### src/rtl/cla_pipelined_addsub.sv
// Pipelined carry-lookahead adder/subtractor with valid/ready handshake and status flags.
// Optional signed saturation is built only when CLA_PIPE_SAT_EN is defined.
module cla_pipelined_addsub #(
    parameter int unsigned WIDTH  = 32,
    parameter int unsigned STAGES = 2
) (
    input  logic             clk,
    input  logic             rst,
    input  logic             in_valid,
    output logic             in_ready,
    input  logic [WIDTH-1:0] num1,
    input  logic [WIDTH-1:0] num2,
    input  logic             c_in,
    input  logic             sub,
    input  logic             sat,
    output logic             out_valid,
    input  logic             out_ready,
    output logic [WIDTH-1:0] ans,
    output logic             c_out,
    output logic             ovf,
    output logic             zero,
    output logic             neg
);
    localparam int unsigned SEG  = WIDTH / STAGES;
    localparam int unsigned NG   = SEG / 4;
    localparam int unsigned MW   = (NG > 4) ? NG : 4;
    localparam int unsigned PD   = (STAGES > 1) ? STAGES - 1 : 1;
    localparam int unsigned LAST = STAGES - 1;

    typedef struct packed {
        logic [SEG-1:0] s;
        logic           co;
        logic           cm;
    } seg_res_t;

    // Flat sum-of-products carry into position n from c0 and per-position p/g.
    function automatic logic la_carry(input logic [MW-1:0] p, input logic [MW-1:0] g,
                                      input logic c0, input int unsigned n);
        logic c, term;
        c = c0;
        for (int unsigned j = 0; j < MW; j++) if (j < n) c = c & p[j];
        for (int unsigned i = 0; i < MW; i++) begin
            if (i < n) begin
                term = g[i];
                for (int unsigned j = 0; j < MW; j++) if (j > i && j < n) term = term & p[j];
                c = c | term;
            end
        end
        return c;
    endfunction

    function automatic seg_res_t seg_add(input logic [SEG-1:0] a, input logic [SEG-1:0] b,
                                         input logic c0);
        logic [SEG-1:0] p, g, cb;
        logic [MW-1:0]  gp, gg, bp, bg;
        logic [NG:0]    gc;
        seg_res_t       res;
        p  = a ^ b;
        g  = a & b;
        gp = '0;
        gg = '0;
        for (int unsigned j = 0; j < NG; j++) begin
            bp      = '0;
            bg      = '0;
            bp[3:0] = p[4*j +: 4];
            bg[3:0] = g[4*j +: 4];
            gp[j]   = &bp[3:0];
            gg[j]   = la_carry(bp, bg, 1'b0, 4);
        end
        for (int unsigned j = 0; j <= NG; j++) gc[j] = la_carry(gp, gg, c0, j);
        for (int unsigned j = 0; j < NG; j++) begin
            bp      = '0;
            bg      = '0;
            bp[3:0] = p[4*j +: 4];
            bg[3:0] = g[4*j +: 4];
            for (int unsigned i = 0; i < 4; i++) cb[4*j+i] = la_carry(bp, bg, gc[j], i);
        end
        res.s  = p ^ cb;
        res.co = gc[NG];
        res.cm = cb[SEG-1];
        return res;
    endfunction

    logic [WIDTH-1:0] a_q [PD];
    logic [WIDTH-1:0] b_q [PD];
    logic [WIDTH-1:0] r_q [PD];
    logic             c_q [PD];
    logic             v_q [PD];

    logic [WIDTH-1:0] st_a [STAGES];
    logic [WIDTH-1:0] st_b [STAGES];
    logic [WIDTH-1:0] st_r [STAGES];
    logic             st_c [STAGES];
    logic             st_v [STAGES];
    logic [WIDTH-1:0] nx_r [STAGES];
    seg_res_t         st_sr [STAGES];

    logic [WIDTH-1:0] ans_n;
    logic             co_n, ovf_n, stall;

`ifdef CLA_PIPE_SAT_EN
    logic sat_q [PD];
    logic st_sat [STAGES];
`else
    logic unused_sat;
    assign unused_sat = sat;
`endif

    assign stall    = out_valid & ~out_ready;
    assign in_ready = ~stall;

    // Stage inputs: stage 0 from the ports, later stages from the previous stage register.
    always_comb begin
        st_a[0] = num1;
        st_b[0] = sub ? ~num2 : num2;
        st_c[0] = sub ? 1'b1 : c_in;
        st_r[0] = '0;
        st_v[0] = in_valid;
`ifdef CLA_PIPE_SAT_EN
        st_sat[0] = sat;
`endif
        for (int unsigned k = 1; k < STAGES; k++) begin
            st_a[k] = a_q[k-1];
            st_b[k] = b_q[k-1];
            st_c[k] = c_q[k-1];
            st_r[k] = r_q[k-1];
            st_v[k] = v_q[k-1];
`ifdef CLA_PIPE_SAT_EN
            st_sat[k] = sat_q[k-1];
`endif
        end
    end

    always_comb begin
        for (int unsigned k = 0; k < STAGES; k++) begin
            st_sr[k] = seg_add(st_a[k][k*SEG +: SEG], st_b[k][k*SEG +: SEG], st_c[k]);
            nx_r[k]  = st_r[k];
            nx_r[k][k*SEG +: SEG] = st_sr[k].s;
        end
    end

    always_comb begin
        co_n  = st_sr[LAST].co;
        ovf_n = st_sr[LAST].cm ^ co_n;
        ans_n = nx_r[LAST];
`ifdef CLA_PIPE_SAT_EN
        // Overflow implies equal effective signs, so A's sign picks the clamp rail.
        if (st_sat[LAST] && ovf_n) begin
            ans_n = st_a[LAST][WIDTH-1] ? {1'b1, {(WIDTH-1){1'b0}}} : {1'b0, {(WIDTH-1){1'b1}}};
        end
`endif
    end

    always_ff @(posedge clk or posedge rst) begin
        if (rst) begin
            for (int unsigned k = 0; k < PD; k++) begin
                a_q[k] <= '0;
                b_q[k] <= '0;
                r_q[k] <= '0;
                c_q[k] <= 1'b0;
                v_q[k] <= 1'b0;
`ifdef CLA_PIPE_SAT_EN
                sat_q[k] <= 1'b0;
`endif
            end
            out_valid <= 1'b0;
            ans       <= '0;
            c_out     <= 1'b0;
            ovf       <= 1'b0;
            zero      <= 1'b0;
            neg       <= 1'b0;
        end else if (!stall) begin
            for (int unsigned k = 0; k < STAGES - 1; k++) begin
                a_q[k] <= st_a[k];
                b_q[k] <= st_b[k];
                r_q[k] <= nx_r[k];
                c_q[k] <= st_sr[k].co;
                v_q[k] <= st_v[k];
`ifdef CLA_PIPE_SAT_EN
                sat_q[k] <= st_sat[k];
`endif
            end
            out_valid <= st_v[LAST];
            ans       <= ans_n;
            c_out     <= co_n;
            ovf       <= ovf_n;
            zero      <= (ans_n == '0);
            neg       <= ans_n[WIDTH-1];
        end
    end
endmodule

### config.mk
export PLATFORM = ihp-sg13g2
export DESIGN_NAME = cla_pipelined_addsub
export DESIGN_NICKNAME = d
export VERILOG_FILES = /design/src/rtl/cla_pipelined_addsub.sv
export SDC_FILE = /design/constraint.sdc
export NUM_CORES = 1
export LEC_CHECK = 0
export BUFFER_PORTS_ARGS = -buffer_cell sg13g2_buf_2
export CORE_ASPECT_RATIO = 1.25
export CORE_MARGIN = 20
export CORE_UTILIZATION = 35
export DETAILED_ROUTE_END_ITERATION = 12
export PLACE_DENSITY = 0.54
export SETUP_SLACK_MARGIN = 0.15
export SLEW_MARGIN = 20
export SYNTH_ARGS = -nofsm -noshare
export SYNTH_HDL_FRONTEND = slang
export SYNTH_SLANG_ARGS = --single-unit
### constraint.sdc
create_clock -name clk -period 4.54 [get_ports clk]
set_input_delay 1.135 -clock clk [delete_from_list [all_inputs] [get_ports clk]]
set_output_delay 1.135 -clock clk [all_outputs]
set_load 0.05 [all_outputs]
[Word-level counts from Yosys, hierarchy flattened]
Index checks and enable logic that the tools add are counted.
Word-level totals
  register bits after elaboration: 119
  output and inout bits: 38
  bits of input ports: 71
  word-level logic and storage cells: 217
Cells by class
  reductions and logical operators: 9
  multiplexer cells: 2
  bitwise gates (word level): 195
Operators with widths (count)
  1-bit bitwise AND: 93
  1-bit bitwise OR: 92
  16-bit XOR: 4
  16-bit bitwise AND: 2
  32-bit zero test: 1
  32-bit 2-to-1 mux: 1
  32-bit NOT: 1
  4-bit AND reduction: 8
  1-bit NOT: 2
  1-bit 2-to-1 mux: 1
  1-bit XOR: 1

[Longest topological paths before layout]
Gate-level depths: netlist of run 1.
  depth in word-level cells: 21
  depth in mapped cells: 14
  gate-level depth less buffers: 12

[Worst setup path before layout of run 1]
No wires, ideal clock.
  path type: input to register
  start point: input num2[0]
  end point: register r_q[15] in the netlist's numbering
  data arrival time: 2.702 ns
  stages on the path: 14
  data required time: 4.414 ns
  setup time: 0.126 ns
  buffers on the path: 2
  path slack: 1.712 ns
  cells stage by stage: buf_1 o21ai_1 a221oi_1 a221oi_1 nand3b_1 a21oi_1 a21o_1 a22oi_1 nor3_1 buf_1 mux2_1 nor2_1 nor4_1 o21ai_1
Between the ends
  longest elaborated chain between the ends: 21
  elaborated cells between the ends (all ways): 26
  those cells by class: mux (1); bitwise (24); reduce/logical (1)
Ends and longest elaborated chain
  start: declaration: line 12  | input logic [WIDTH-1:0] num2,
  32-bit NOT: line 115  | st_b[0] = sub ? ~num2 : num2;
  32-bit 2-to-1 mux *: line 115
  16-bit bitwise AND: line 59  | g = a & b;
  1-bit bitwise AND (3 in series): line 45  | for (int unsigned j = 0; j < MW; j++) if (j > i && j < n) term = term & p[j];
  1-bit bitwise OR (3 in series): line 46  | c = c | term;
  1-bit bitwise AND (2 in series): line 45
  1-bit bitwise OR * (3 in series): line 46
  1-bit bitwise AND * (3 in series): line 41  | for (int unsigned j = 0; j < MW; j++) if (j < n) c = c & p[j];
  1-bit bitwise OR * (3 in series): line 46
  16-bit XOR *: line 78  | res.s = p ^ cb;
  end signal: indexed assignment: line 176  | r_q[k] <= nx_r[k];
  end: declaration: line 86  | logic [WIDTH-1:0] r_q [PD];
Every way passes the cells marked *; elsewhere a longest branch is shown, timed or not.
A chain may end at the register's enable or synchronous reset.

[Worst setup path after layout of run 1]
  start point: input out_ready
  end point: output in_ready
Between the ends
  longest elaborated chain between the ends: 3
Ends and longest elaborated chain
  start: declaration: line 17  | input logic out_ready,
  1-bit NOT: line 109  | assign stall = out_valid & ~out_ready;
  1-bit bitwise AND: line 109
  1-bit NOT: line 110  | assign in_ready = ~stall;
  end: declaration: line 10  | output logic in_ready,
Every way passes these cells.

==> flow_summary_export.csv, run 1 <==
group,metric,value,unit
power,power_density,247,mW/mm²
timing,rsz0062_at_grt,"no",
logic_synthesis,syn_inst,693,
routing,first_pass_iters,4,
timing,period_share,66.0,%
logic_synthesis,synth_most_common_cell,"dfrbpq_1",
logic_synthesis,ys_types,37,
logic_synthesis,yosys.area_share.simple,18.5,%
timing,setup_viol,0,
power,p_int,2.13,mW
worst_setup_path,path_delay_family,"buffers and inverters",
cts,cts.root.buffer_cell,"buf_8",
cts,postCtsHoldBufs,0,
routing,wl_metal2,11800,µm
power,power_frac_comb,27.8,%
worst_setup_path,critical_path.endpoint_type,"output port",
flow_run,maxCapViolCount,0,
routing,wl_metal4,313,µm
worst_setup_path,cp-start-kind,"primary input",
timing,drv_fanout,1,
logic_synthesis,ys_seq_elements,86,
logic_synthesis,synth_xor_area_share,12.4,%
routing,num_vias,4923,
cts,cts_resized,0,
worst_setup_path,path_class,"in2out",
logic_synthesis,ys_top_cells_by_area,"dfrbpq_1, xnor2_1, mux2_1",
cts,cts.sinks,86,
cts,clk_pin_slew,0.03,ns
run_status,violations,"max-fanout violations",
worst_setup_path,cp_data_required_time,3.40,ns
place,finalWeightedCongestion,0.546,
place,io_buffers,107,
worst_setup_path,crit_slowest_cell,"inv_1",
logic_synthesis,synthTopCellsByCount,"dfrbpq_1, nand2_1, o21ai_1, xnor2_1, nor2_1",
logic_synthesis,yosys_most_used_dff,"dfrbpq_1",
cts,htree_levels,4,
cells_and_area,fin_nets,888,
place,pre_cts_slack,1.27,ns
floorplanning,dieArea,0.0457,mm²
power,pwr-share-seq,46.1,%
timing,report.final.hold_viol_count,0,
worst_setup_path,crit_fanout,8,
power,switching_share,29.0,%
worst_setup_path,cp.arrival,1.86,ns
global_route,grt_overflow,0,
worst_setup_path,cpPeakStageDelay,0.24,ns
timing,finalMaxSlewViolations,0,
timing,finalClockSkew,0.0112,ns
worst_setup_path,path_cells,"buf_2 > nor2b_1 > inv_1 > buf_2",
timing,min_period,3.00,ns
routing,drt_iter0_drc,222,
logic_synthesis,ys_seq_area_share,40.0,%
logic_synthesis,synth_comb_area_leader,"simple AND/OR/NAND/NOR gates",
cts,insertion_delay,0.30,ns
global_route,grt_antenna_before_repair,0,
global_route,grt_first_pass_wirelength,33400,µm
timing,tightest_slew,0.357,ns
cells_and_area,layout-area-overhead-vs-synth,15.4,%
worst_setup_path,path_common_cell,"buf_2",
routing,wl_metal3,9060,µm
logic_synthesis,yosysTopAreaCell,"dfrbpq_1",
timing,tns,0,ns
run_status,status,"finished with violations",
hold_path,hp-class,"reg2reg",
routing,ant_nets,0,
power,p_sw,0.870,mW
cts,tritoncts,"done",
power,ir_drop,2.39,mV
timing,slew_headroom,85.8,%
cells_and_area,drive_gt1_share,16.7,%
logic_synthesis,synthMuxAreaShare,7.27,%
floorplanning,die_h,234,µm
cts,cts_buffer_depth,2,
global_route,grt_pass1_vias,5188,
cts,cts_setup_buffers,0,
power,leakagePower,1130,nW
cells_and_area,utilization,41.6,%
logic_synthesis,synth_nets,764,
floorplanning,nWellTaps,0,
routing,via_per_inst,5.97,
floorplanning,coreArea,0.0292,mm²
floorplanning,ios,109,
floorplanning,fp-row-count,50,
global_route,grt_start_max_net_pins,17,
power,clkPwrFrac,26.1,%
floorplanning,initial_core_util,36.1,%
logic_synthesis,synth_compound_area_share,15.3,%
cells_and_area,n_antenna_cell,0,
logic_synthesis,ys_warn_count,1,
logic_synthesis,synth_area,0.0105,mm²
logic_synthesis,synth.top_cell.area_share,40.0,%
global_route,grt_usage,6.24,%
cts,cts_buffers,17,
routing,wl_per_cell,25.6,µm
logic_synthesis,synth.avg_cell_area,15.2,µm²
routing,drc_errors,0,
timing,fmax,0.334,GHz
worst_setup_path,crit_buf_inv,3,
place,hpwl,17200,µm
routing,routed_wl,21100,µm
power,p_total,3.00,mW
timing,setup_slack,1.54,ns
floorplanning,dieWidth,195,µm
[cells by family after synthesis]
family | after synthesis
buffers and inverters | 85
muxes | 42
DFF | 86
xor gates and xnor gates | 90
AOI/OAI and AO/OA | 161
and+or+nand+nor | 229
[through the flow]
step                      cell area [µm²]  std cells  hold slack, ns
after floorplan                     10500        693           0.263
after global placement              11400        798           0.269
after detailed placement            11400        798           0.274
after CTS                           12200        825           0.286
after global routing                12200        825           0.294
final                               12200        825           0.280
[cells in the final DEF (no fill, tap or decap), types with 20 or more instances in the layout]
cell,count
buf_2,107
xor2_1,31
inv_1,40
xnor2_1,59
nor2_1,49
buf_1,53
dfrbpq_1,86
a21oi_1,46
o21ai_1,75
mux2_1,40
nand3_1,20
nand2_1,77
[worst reg2reg max path, delay by kind of cell (launching register included)]
kind / cells / stage delay [ns]
compound gates: 10 / 1.69
flops: 1 / 0.24
mux: 1 / 0.25
simple gates: 1 / 0.24
[power by group through the flow]
stage	Combinational, mW	Sequential [mW]	Clock (mW)
3_3_place_gp	0.831	1.39	0
3_5_place_dp	0.842	1.40	0
2_1_floorplan	0.449	1.56	0
6_report	0.835	1.38	0.784
5_1_grt	0.910	1.41	0.833
4_1_cts	0.845	1.39	0.803
[layout make-up]
cell class | count | area, µm²
inverters | 30 | 163
clock buffers | 17 | 749
clock inverters | 10 | 54.4
flip-flops and latches | 86 | 4210
fillers | 1829 | 17000
repair buffers | 160 | 1360
multi-input cells | 522 | 5630
[sequential cells by signal, indices dropped and copies added (netlist names)]
name	count
c_q	1
out_valid	1
ovf	1
b_q	16
ans	31
c_out	1
neg	1
v_q	1
a_q	16
r_q	16
zero	1
[per-layer routing]
layer   global-route usage [%]  share of wire, %
Metal3                    9.43                43
Metal5                       0                 0
Metal4                   0.157               1.5
Metal2                    16.2                56
[path summary, 6_finish.rpt]
| path | from | endpoint | slack (ns) | depth (start not counted) |
|---|---|---|---|---|
| max in group asynchronous | rst | a_q[27] | 2.51 | 6 |
| max reg2reg | b_q[21] | ovf | 1.98 | 12 |
| min | v_q | out_valid | 0.28 | 1 |
| min in group asynchronous | rst | a_q[17] | 1.23 | 3 |
| max | out_ready | in_ready | 1.54 | 4 |
| min reg2reg | v_q | out_valid | 0.28 | 1 |
Note: power is estimated with default switching activity, not from simulation.
==> run 2: changes to the inputs <==
==> constraint.sdc (replaced) <==
create_clock -name clk -period 3.05 [get_ports clk]
set_input_delay 0.7625 -clock clk [delete_from_list [all_inputs] [get_ports clk]]
set_output_delay 0.7625 -clock clk [all_outputs]
set_load 0.05 [all_outputs]
==> run 2 against run 1 <==
Against the previous run:
- the flow still finishes with violations (max-fanout violations)
- register-to-register slack lost 1.4 ns
- sequential power grew 49%
- via count grew 0.22%
- global-route usage is essentially flat
- worst setup slack lost 0.99 ns
- critical path type is now reg2reg
- critical endpoint is now ovf
- largest power group unchanged
- highest routed layer unchanged
==> flow_summary_export.csv, run 2 (synthesized netlist as in run 1, its figures left out) <==
group,metric,value,unit
cts,cts.sinks,86,
worst_setup_path,cp-start-kind,"flip-flop",
floorplanning,dieArea,0.0457,mm²
cts,cts_buffer_depth,2,
power,ir_drop,5.73,mV
routing,drc_errors,0,
timing,finalMaxSlewViolations,0,
timing,period_share,82.0,%
worst_setup_path,crit_slowest_cell,"o21ai_1",
cells_and_area,layout-area-overhead-vs-synth,15.6,%
cts,cts_resized,0,
floorplanning,coreArea,0.0292,mm²
place,finalWeightedCongestion,0.544,
cells_and_area,n_antenna_cell,0,
run_status,status,"finished with violations",
hold_path,whs_path_depth,1,
cells_and_area,fin_nets,889,
hold_path,worstHoldStart,"v_q",
floorplanning,dieWidth,195,µm
global_route,grt_first_pass_wirelength,33000,µm
cts,postCtsHoldBufs,0,
floorplanning,ios,109,
worst_setup_path,path_cells,"a22oi_1 > o21ai_1 > a21o_2 > a21o_2 > nand4_1 > a221oi_1 > o21ai_1 > a21oi_2 > o21ai_1 > o21ai_1 > mux2_1 > a21oi_2",
floorplanning,initial_core_util,36.1,%
cells_and_area,layout_common_cells,"buf_2, dfrbpq_1, nand2_1",
routing,routed_wl,21000,µm
cts,tritoncts,"done",
flow_run,maxCapViolCount,0,
cts,clk_pin_slew,0.03,ns
routing,first_pass_iters,4,
routing,wl_per_cell,25.4,µm
routing,via_per_inst,5.97,
worst_setup_path,crit_buf_inv,0,
routing,ant_nets,0,
global_route,grt_antenna_before_repair,0,
worst_setup_path,path_delay_family,"compound AO/OA/AOI/OAI gates",
timing,tns,0,ns
timing,fmax,0.400,GHz
floorplanning,nWellTaps,0,
worst_setup_path,cpPeakStageDelay,0.27,ns
timing,drv_fanout,1,
timing,slew_headroom,86.5,%
timing,min_period,2.50,ns
worst_setup_path,ff2ff_setup_slack,0.55,ns
global_route,grt_usage,6.23,%
timing,tightest_slew,0.339,ns
place,io_buffers,107,
cells_and_area,top_register,"ans",
timing,report.final.hold_viol_count,0,
global_route,grt_start_max_net_pins,17,
routing,drt_iter0_drc,201,
power,power_density,366,mW/mm²
cts,cts_buffers,17,
worst_setup_path,cp.arrival,2.68,ns
cts,cts.root.buffer_cell,"buf_8",
cts,cts_setup_buffers,0,
worst_setup_path,ff2ff_path_depth,12,
cells_and_area,drive_gt1_share,17.1,%
floorplanning,fp-row-count,50,
timing,rsz0062_at_grt,"no",
worst_setup_path,cp_data_required_time,3.23,ns
worst_setup_path,path_class,"reg2reg",
cts,htree_levels,4,
run_status,violations,"max-fanout violations",
timing,finalClockSkew,0.0117,ns
worst_setup_path,r2r-start,"b_q[21]",
hold_path,hp-class,"reg2reg",
cts,insertion_delay,0.30,ns
global_route,grt_pass1_vias,5166,
hold_path,hold_end,"out_valid",
cells_and_area,largest_reg_flops,31,
cells_and_area,final_common_cell,"buf_2",
power,leakagePower,1130,nW
cells_and_area,finalInstanceArea,0.0122,mm²
place,placed_area,0.0114,mm²
routing,num_vias,4934,
global_route,grt_overflow,0,
worst_setup_path,crit_fanout,6,
floorplanning,die_h,234,µm
worst_setup_path,critical_path.endpoint_type,"flip-flop",
worst_setup_path,path_common_cell,"o21ai_1",
place,hpwl,17000,µm
worst_setup_path,r2r_end,"ovf",
timing,setup_viol,0,
==> run 2: cell count changes in the layout (fill, tap and decap cells not counted) <==
cell,change
buf_2,+3
buf_1,-2
==> run 2: layout make-up <==
type,count,area [µm²]
flip-flops and latches,86,4210
fillers,1837,17000
repair buffers,161,1370
clock inverters,10,54.4
clock buffers,17,749
multi-input cells,522,5630
inverters,30,163
==> run 2: report_power, final <==
| part | internal [mW] | switching [mW] |
|---|---|---|
| Combinational | 0.469 | 0.774 |
| Sequential | 1.91 | 0.145 |
| Clock | 0.795 | 0.367 |
==> run 2: worst max path at each step <==
stage	startpoint	to	slack (ns)	cells after the start
final	b_q[21]	ovf	0.55	12
after global routing	b_q[21]	ovf	0.30	12
after CTS	b_q[21]	ovf	0.54	12
after detailed placement	sub	r_q[15]	0.29	14
after global placement	sub	r_q[15]	0.34	15
after floorplan	rst	a_q[16]	0.59	1
==> run 2: layer usage <==
| layer | GRT usage (%) | vias to the layer above | routed length, µm | share of wire [%] |
|---|---|---|---|---|
| Metal5 | 0 | - | 0 | 0 |
| Metal4 | 0.0294 | 0 | 334 | 1.6 |
| Metal3 | 9.68 | 60 | 9160 | 44 |
| Metal2 | 16.0 | 2201 | 11500 | 55 |
| Metal1 | - | 2673 | - | - |
==> run 2: metrics by stage <==
step                      utilization, %  cells  hold slack, ns  power (mW)  setup WS, ns
after floorplan                        -    693           0.263        2.99         0.592
after global placement              38.9    799           0.271        3.31         0.339
after detailed placement            38.9    799           0.271        3.33         0.290
after CTS                           41.7    826           0.278        4.51         0.542
after global routing                41.7    826           0.286        4.68         0.295
final                               41.7    826           0.281        4.46         0.549
==> run 2: worst register-to-register path: stages, from the launching register on <==
cell,delay [ns]
dfrbpq_1,0.24
a22oi_1,0.10
o21ai_1,0.27
a21o_2,0.19
a21o_2,0.07
nand4_1,0.22
a221oi_1,0.27
o21ai_1,0.17
a21oi_2,0.12
o21ai_1,0.16
o21ai_1,0.27
mux2_1,0.25
a21oi_2,0.07
==> run 3: changes to the inputs <==
--- a/config.mk
+++ b/config.mk
@@ -5,12 +5,13 @@
 export SDC_FILE = /design/constraint.sdc
 export NUM_CORES = 1
 export LEC_CHECK = 0
+export ABC_AREA = 1
 export BUFFER_PORTS_ARGS = -buffer_cell sg13g2_buf_2
 export CORE_ASPECT_RATIO = 1.25
 export CORE_MARGIN = 20
 export CORE_UTILIZATION = 35
 export DETAILED_ROUTE_END_ITERATION = 12
-export PLACE_DENSITY = 0.54
+export PLACE_DENSITY = 0.58
 export SETUP_SLACK_MARGIN = 0.15
 export SLEW_MARGIN = 20
 export SYNTH_ARGS = -nofsm -noshare
==> constraint.sdc (replaced) <==
create_clock -name clk -period 2 [get_ports clk]
set_input_delay 0.5 -clock clk [delete_from_list [all_inputs] [get_ports clk]]
set_output_delay 0.5 -clock clk [all_outputs]
set_load 0.05 [all_outputs]
==> run 3 against run 2 <==
Against the previous run:
- the run ends with max-fanout violations, negative setup slack unresolved
- sequential share of layout area grew 1.2 points
- register-to-register slack lost 0.66 ns
- total power rose by 51%
- cell count fell by 0.24%
- critical path depth up 15
- worst setup slack lost 0.81 ns
- global-route usage grew 0.14 points
- utilization is 8.4 points higher
- via count shrank 18%
- critical endpoint is now r_q[2]
- highest routed layer unchanged
==> flow_summary_export.csv, run 3 <==
group,metric,value,unit
worst_setup_path,critical_path.endpoint_type,"flip-flop",
logic_synthesis,synth.top_cell.area_share,50.0,%
logic_synthesis,synth_most_common_cell,"nand2_1",
cells_and_area,top_register,"ans",
timing,rsz0062_at_grt,"yes",
cells_and_area,drive_gt1_share,25.1,%
global_route,grt_usage,6.37,%
cts,cts.sinks,86,
flow_run,maxCapViolCount,0,
floorplanning,dieArea,0.0382,mm²
hold_path,hp-class,"reg2reg",
global_route,grt_start_max_net_pins,17,
global_route,grt_antenna_before_repair,0,
worst_setup_path,crit_fanout,4,
timing,setup_viol,12,
timing,finalClockSkew,0.00185,ns
place,place_inst,716,
logic_synthesis,synthTopCellsByCount,"nand2_1, dfrbpq_1, xor2_1, o21ai_1, nor2_1",
floorplanning,dieWidth,179,µm
logic_synthesis,synth.avg_cell_area,17.0,µm²
global_route,grt_first_pass_wirelength,27400,µm
routing,via_per_inst,4.92,
floorplanning,initial_core_util,35.8,%
place,hpwl,13400,µm
timing,drv_fanout,1,
logic_synthesis,yosysTopAreaCell,"dfrbpq_1",
cts,cts_buffers,17,
routing,wl_metal2,10500,µm
cts,cts_buffer_depth,2,
timing,setup_slack,-0.259,ns
global_route,grt_pass1_vias,4275,
run_status,status,"finished with violations",
place,placed_area,0.0102,mm²
worst_setup_path,path_common_cell,"buf_2",
routing,wl_metal3,6800,µm
cts,tritoncts,"done",
power,p_total,6.72,mW
routing,wl_metal4,264,µm
power,leakagePower,805,nW
floorplanning,coreArea,0.0235,mm²
worst_setup_path,path_class,"in2reg",
logic_synthesis,synth_area,0.00843,mm²
cells_and_area,finalInstanceArea,0.0118,mm²
cells_and_area,n_antenna_cell,0,
timing,tightest_slew,0.245,ns
routing,wl_per_cell,21.3,µm
power,power_density,571,mW/mm²
place,finalWeightedCongestion,0.531,
cts,htree_levels,4,
cells_and_area,fin_nets,887,
logic_synthesis,ys_types,27,
cells_and_area,layout_common_cells,"buf_1, buf_2, dfrbpq_1",
routing,drt_iter0_drc,78,
floorplanning,fp-row-count,45,
routing,routed_wl,17600,µm
timing,report.final.hold_viol_count,0,
routing,first_pass_iters,4,
routing,num_vias,4051,
routing,drc_errors,0,
place,io_buffers,107,
logic_synthesis,ys_seq_elements,86,
floorplanning,ios,109,
worst_setup_path,cpPeakStageDelay,0.13,ns
timing,min_period,2.26,ns
logic_synthesis,synth_nets,568,
logic_synthesis,yosys_most_used_dff,"dfrbpq_1",
cts,postCtsHoldBufs,0,
cells_and_area,n_fill_cell,1405,
worst_setup_path,cp-start-kind,"primary input",
cts,cts.root.buffer_cell,"buf_8",
cts,insertion_delay,0.30,ns
cts,clk_pin_slew,0.03,ns
floorplanning,die_h,213,µm
run_status,violations,"max-fanout violations, negative setup slack",
worst_setup_path,crit_slowest_cell,"xnor2_1",
floorplanning,nWellTaps,0,
cells_and_area,ff_latch_area,0.00422,mm²
cells_and_area,layout-area-overhead-vs-synth,39.6,%
worst_setup_path,cp_data_required_time,2.18,ns
cells_and_area,largest_reg_flops,31,
timing,period_share,113,%
cells_and_area,final_common_cell,"buf_1",
timing,fmax,0.443,GHz
global_route,grt_overflow,0,
routing,ant_nets,0,
timing,finalMaxSlewViolations,0,
logic_synthesis,ys_warn_count,1,
cells_and_area,multi_input_area,0.00397,mm²
logic_synthesis,ys_seq_area_share,50.0,%
cells_and_area,final_cells,824,
timing,hold_slack,0.287,ns
timing,slew_headroom,90.2,%
power,ir_drop,8.66,mV
worst_setup_path,cp.arrival,2.43,ns
logic_synthesis,syn_inst,497,
logic_synthesis,ys_top_cells_by_area,"dfrbpq_1, xor2_1, nand2_1",
run 3: cell types whose count changed after synthesis, moves of 14 or more:
cell,delta
a21oi_1,-31
nand2_2,+30
xor2_1,+17
xnor2_1,-32
nor2_1,-17
nand2_1,+14
a22oi_1,-14
o21ai_1,-34
buf_1,-22
run 3: critical path: cells and delay by family:
kind / cells / cell delay [ns]
AOI/OAI and AO/OA: 3 / 0.22
xor gates and xnor gates: 1 / 0.13
buffers and inverters: 20 / 1.38
and+or+nand+nor: 3 / 0.20
run 3: cell type report:
| class | count | area share, % |
|---|---|---|
| clock buffer | 17 | 6.37 |
| timing repair buffer | 320 | 22.2 |
| sequential | 86 | 35.8 |
| clock inverter | 10 | 0.463 |
| inverter | 30 | 1.40 |
| multi-input combinational | 361 | 33.8 |
run 3: routing by layer:
layer | global-route usage [%] | share of wire [%] | vias to the layer above
Metal1 | - | - | 2321
Metal2 | 17.2 | 60 | 1687
Metal3 | 9.16 | 39 | 43
Metal4 | 0 | 1.5 | 0
Metal5 | 0 | 0 | -
run 3: report_power, final:
group          internal (mW)  switching, mW
logic                  0.790           1.12
clock network           1.21          0.555
registers               2.88          0.160
run 3: cell families after synthesis:
group	after synthesis	synth area share, %
AO/OA/AOI/OAI	58	6.35
XOR/XNOR	75	12.9
buffers and inverters	50	4.22
flip-flops	86	50.0
multiplexers	31	6.68
AND/OR/NAND/NOR	197	19.8
run 3: repair_timing:
action | in CTS | in global routing
resized for setup | 14 | 27
gates cloned | 0 | 0
pin swaps | 10 | 15
endpoints found under the setup margin | 15 | 19
hold endpoints to repair | 0 | 0
setup buffers | 70 | 11
run 3: worst paths after layout:
kind,cells past startpoint,to,from,slack (ns)
max reg2reg,28,zero,b_q[16],-0.11
min,2,ans[10],ans[10],0.29
min reg2reg,2,ans[10],ans[10],0.29
max,27,r_q[2],sub,-0.26
max in group asynchronous,4,a_q[16],rst,0.96
min in group asynchronous,2,b_q[27],rst,0.49
run 3: through the flow:
step                      setup TNS (ns)  utilization [%]  worst slack [ns]
after floorplan                   -0.944                -            -0.267
after global placement             -2.01             43.4            -0.376
after detailed placement           -2.82             43.4            -0.449
after CTS                         -0.455             49.4           -0.0890
after global routing               -3.56             50.0            -0.366
final                              -1.13             50.0            -0.259
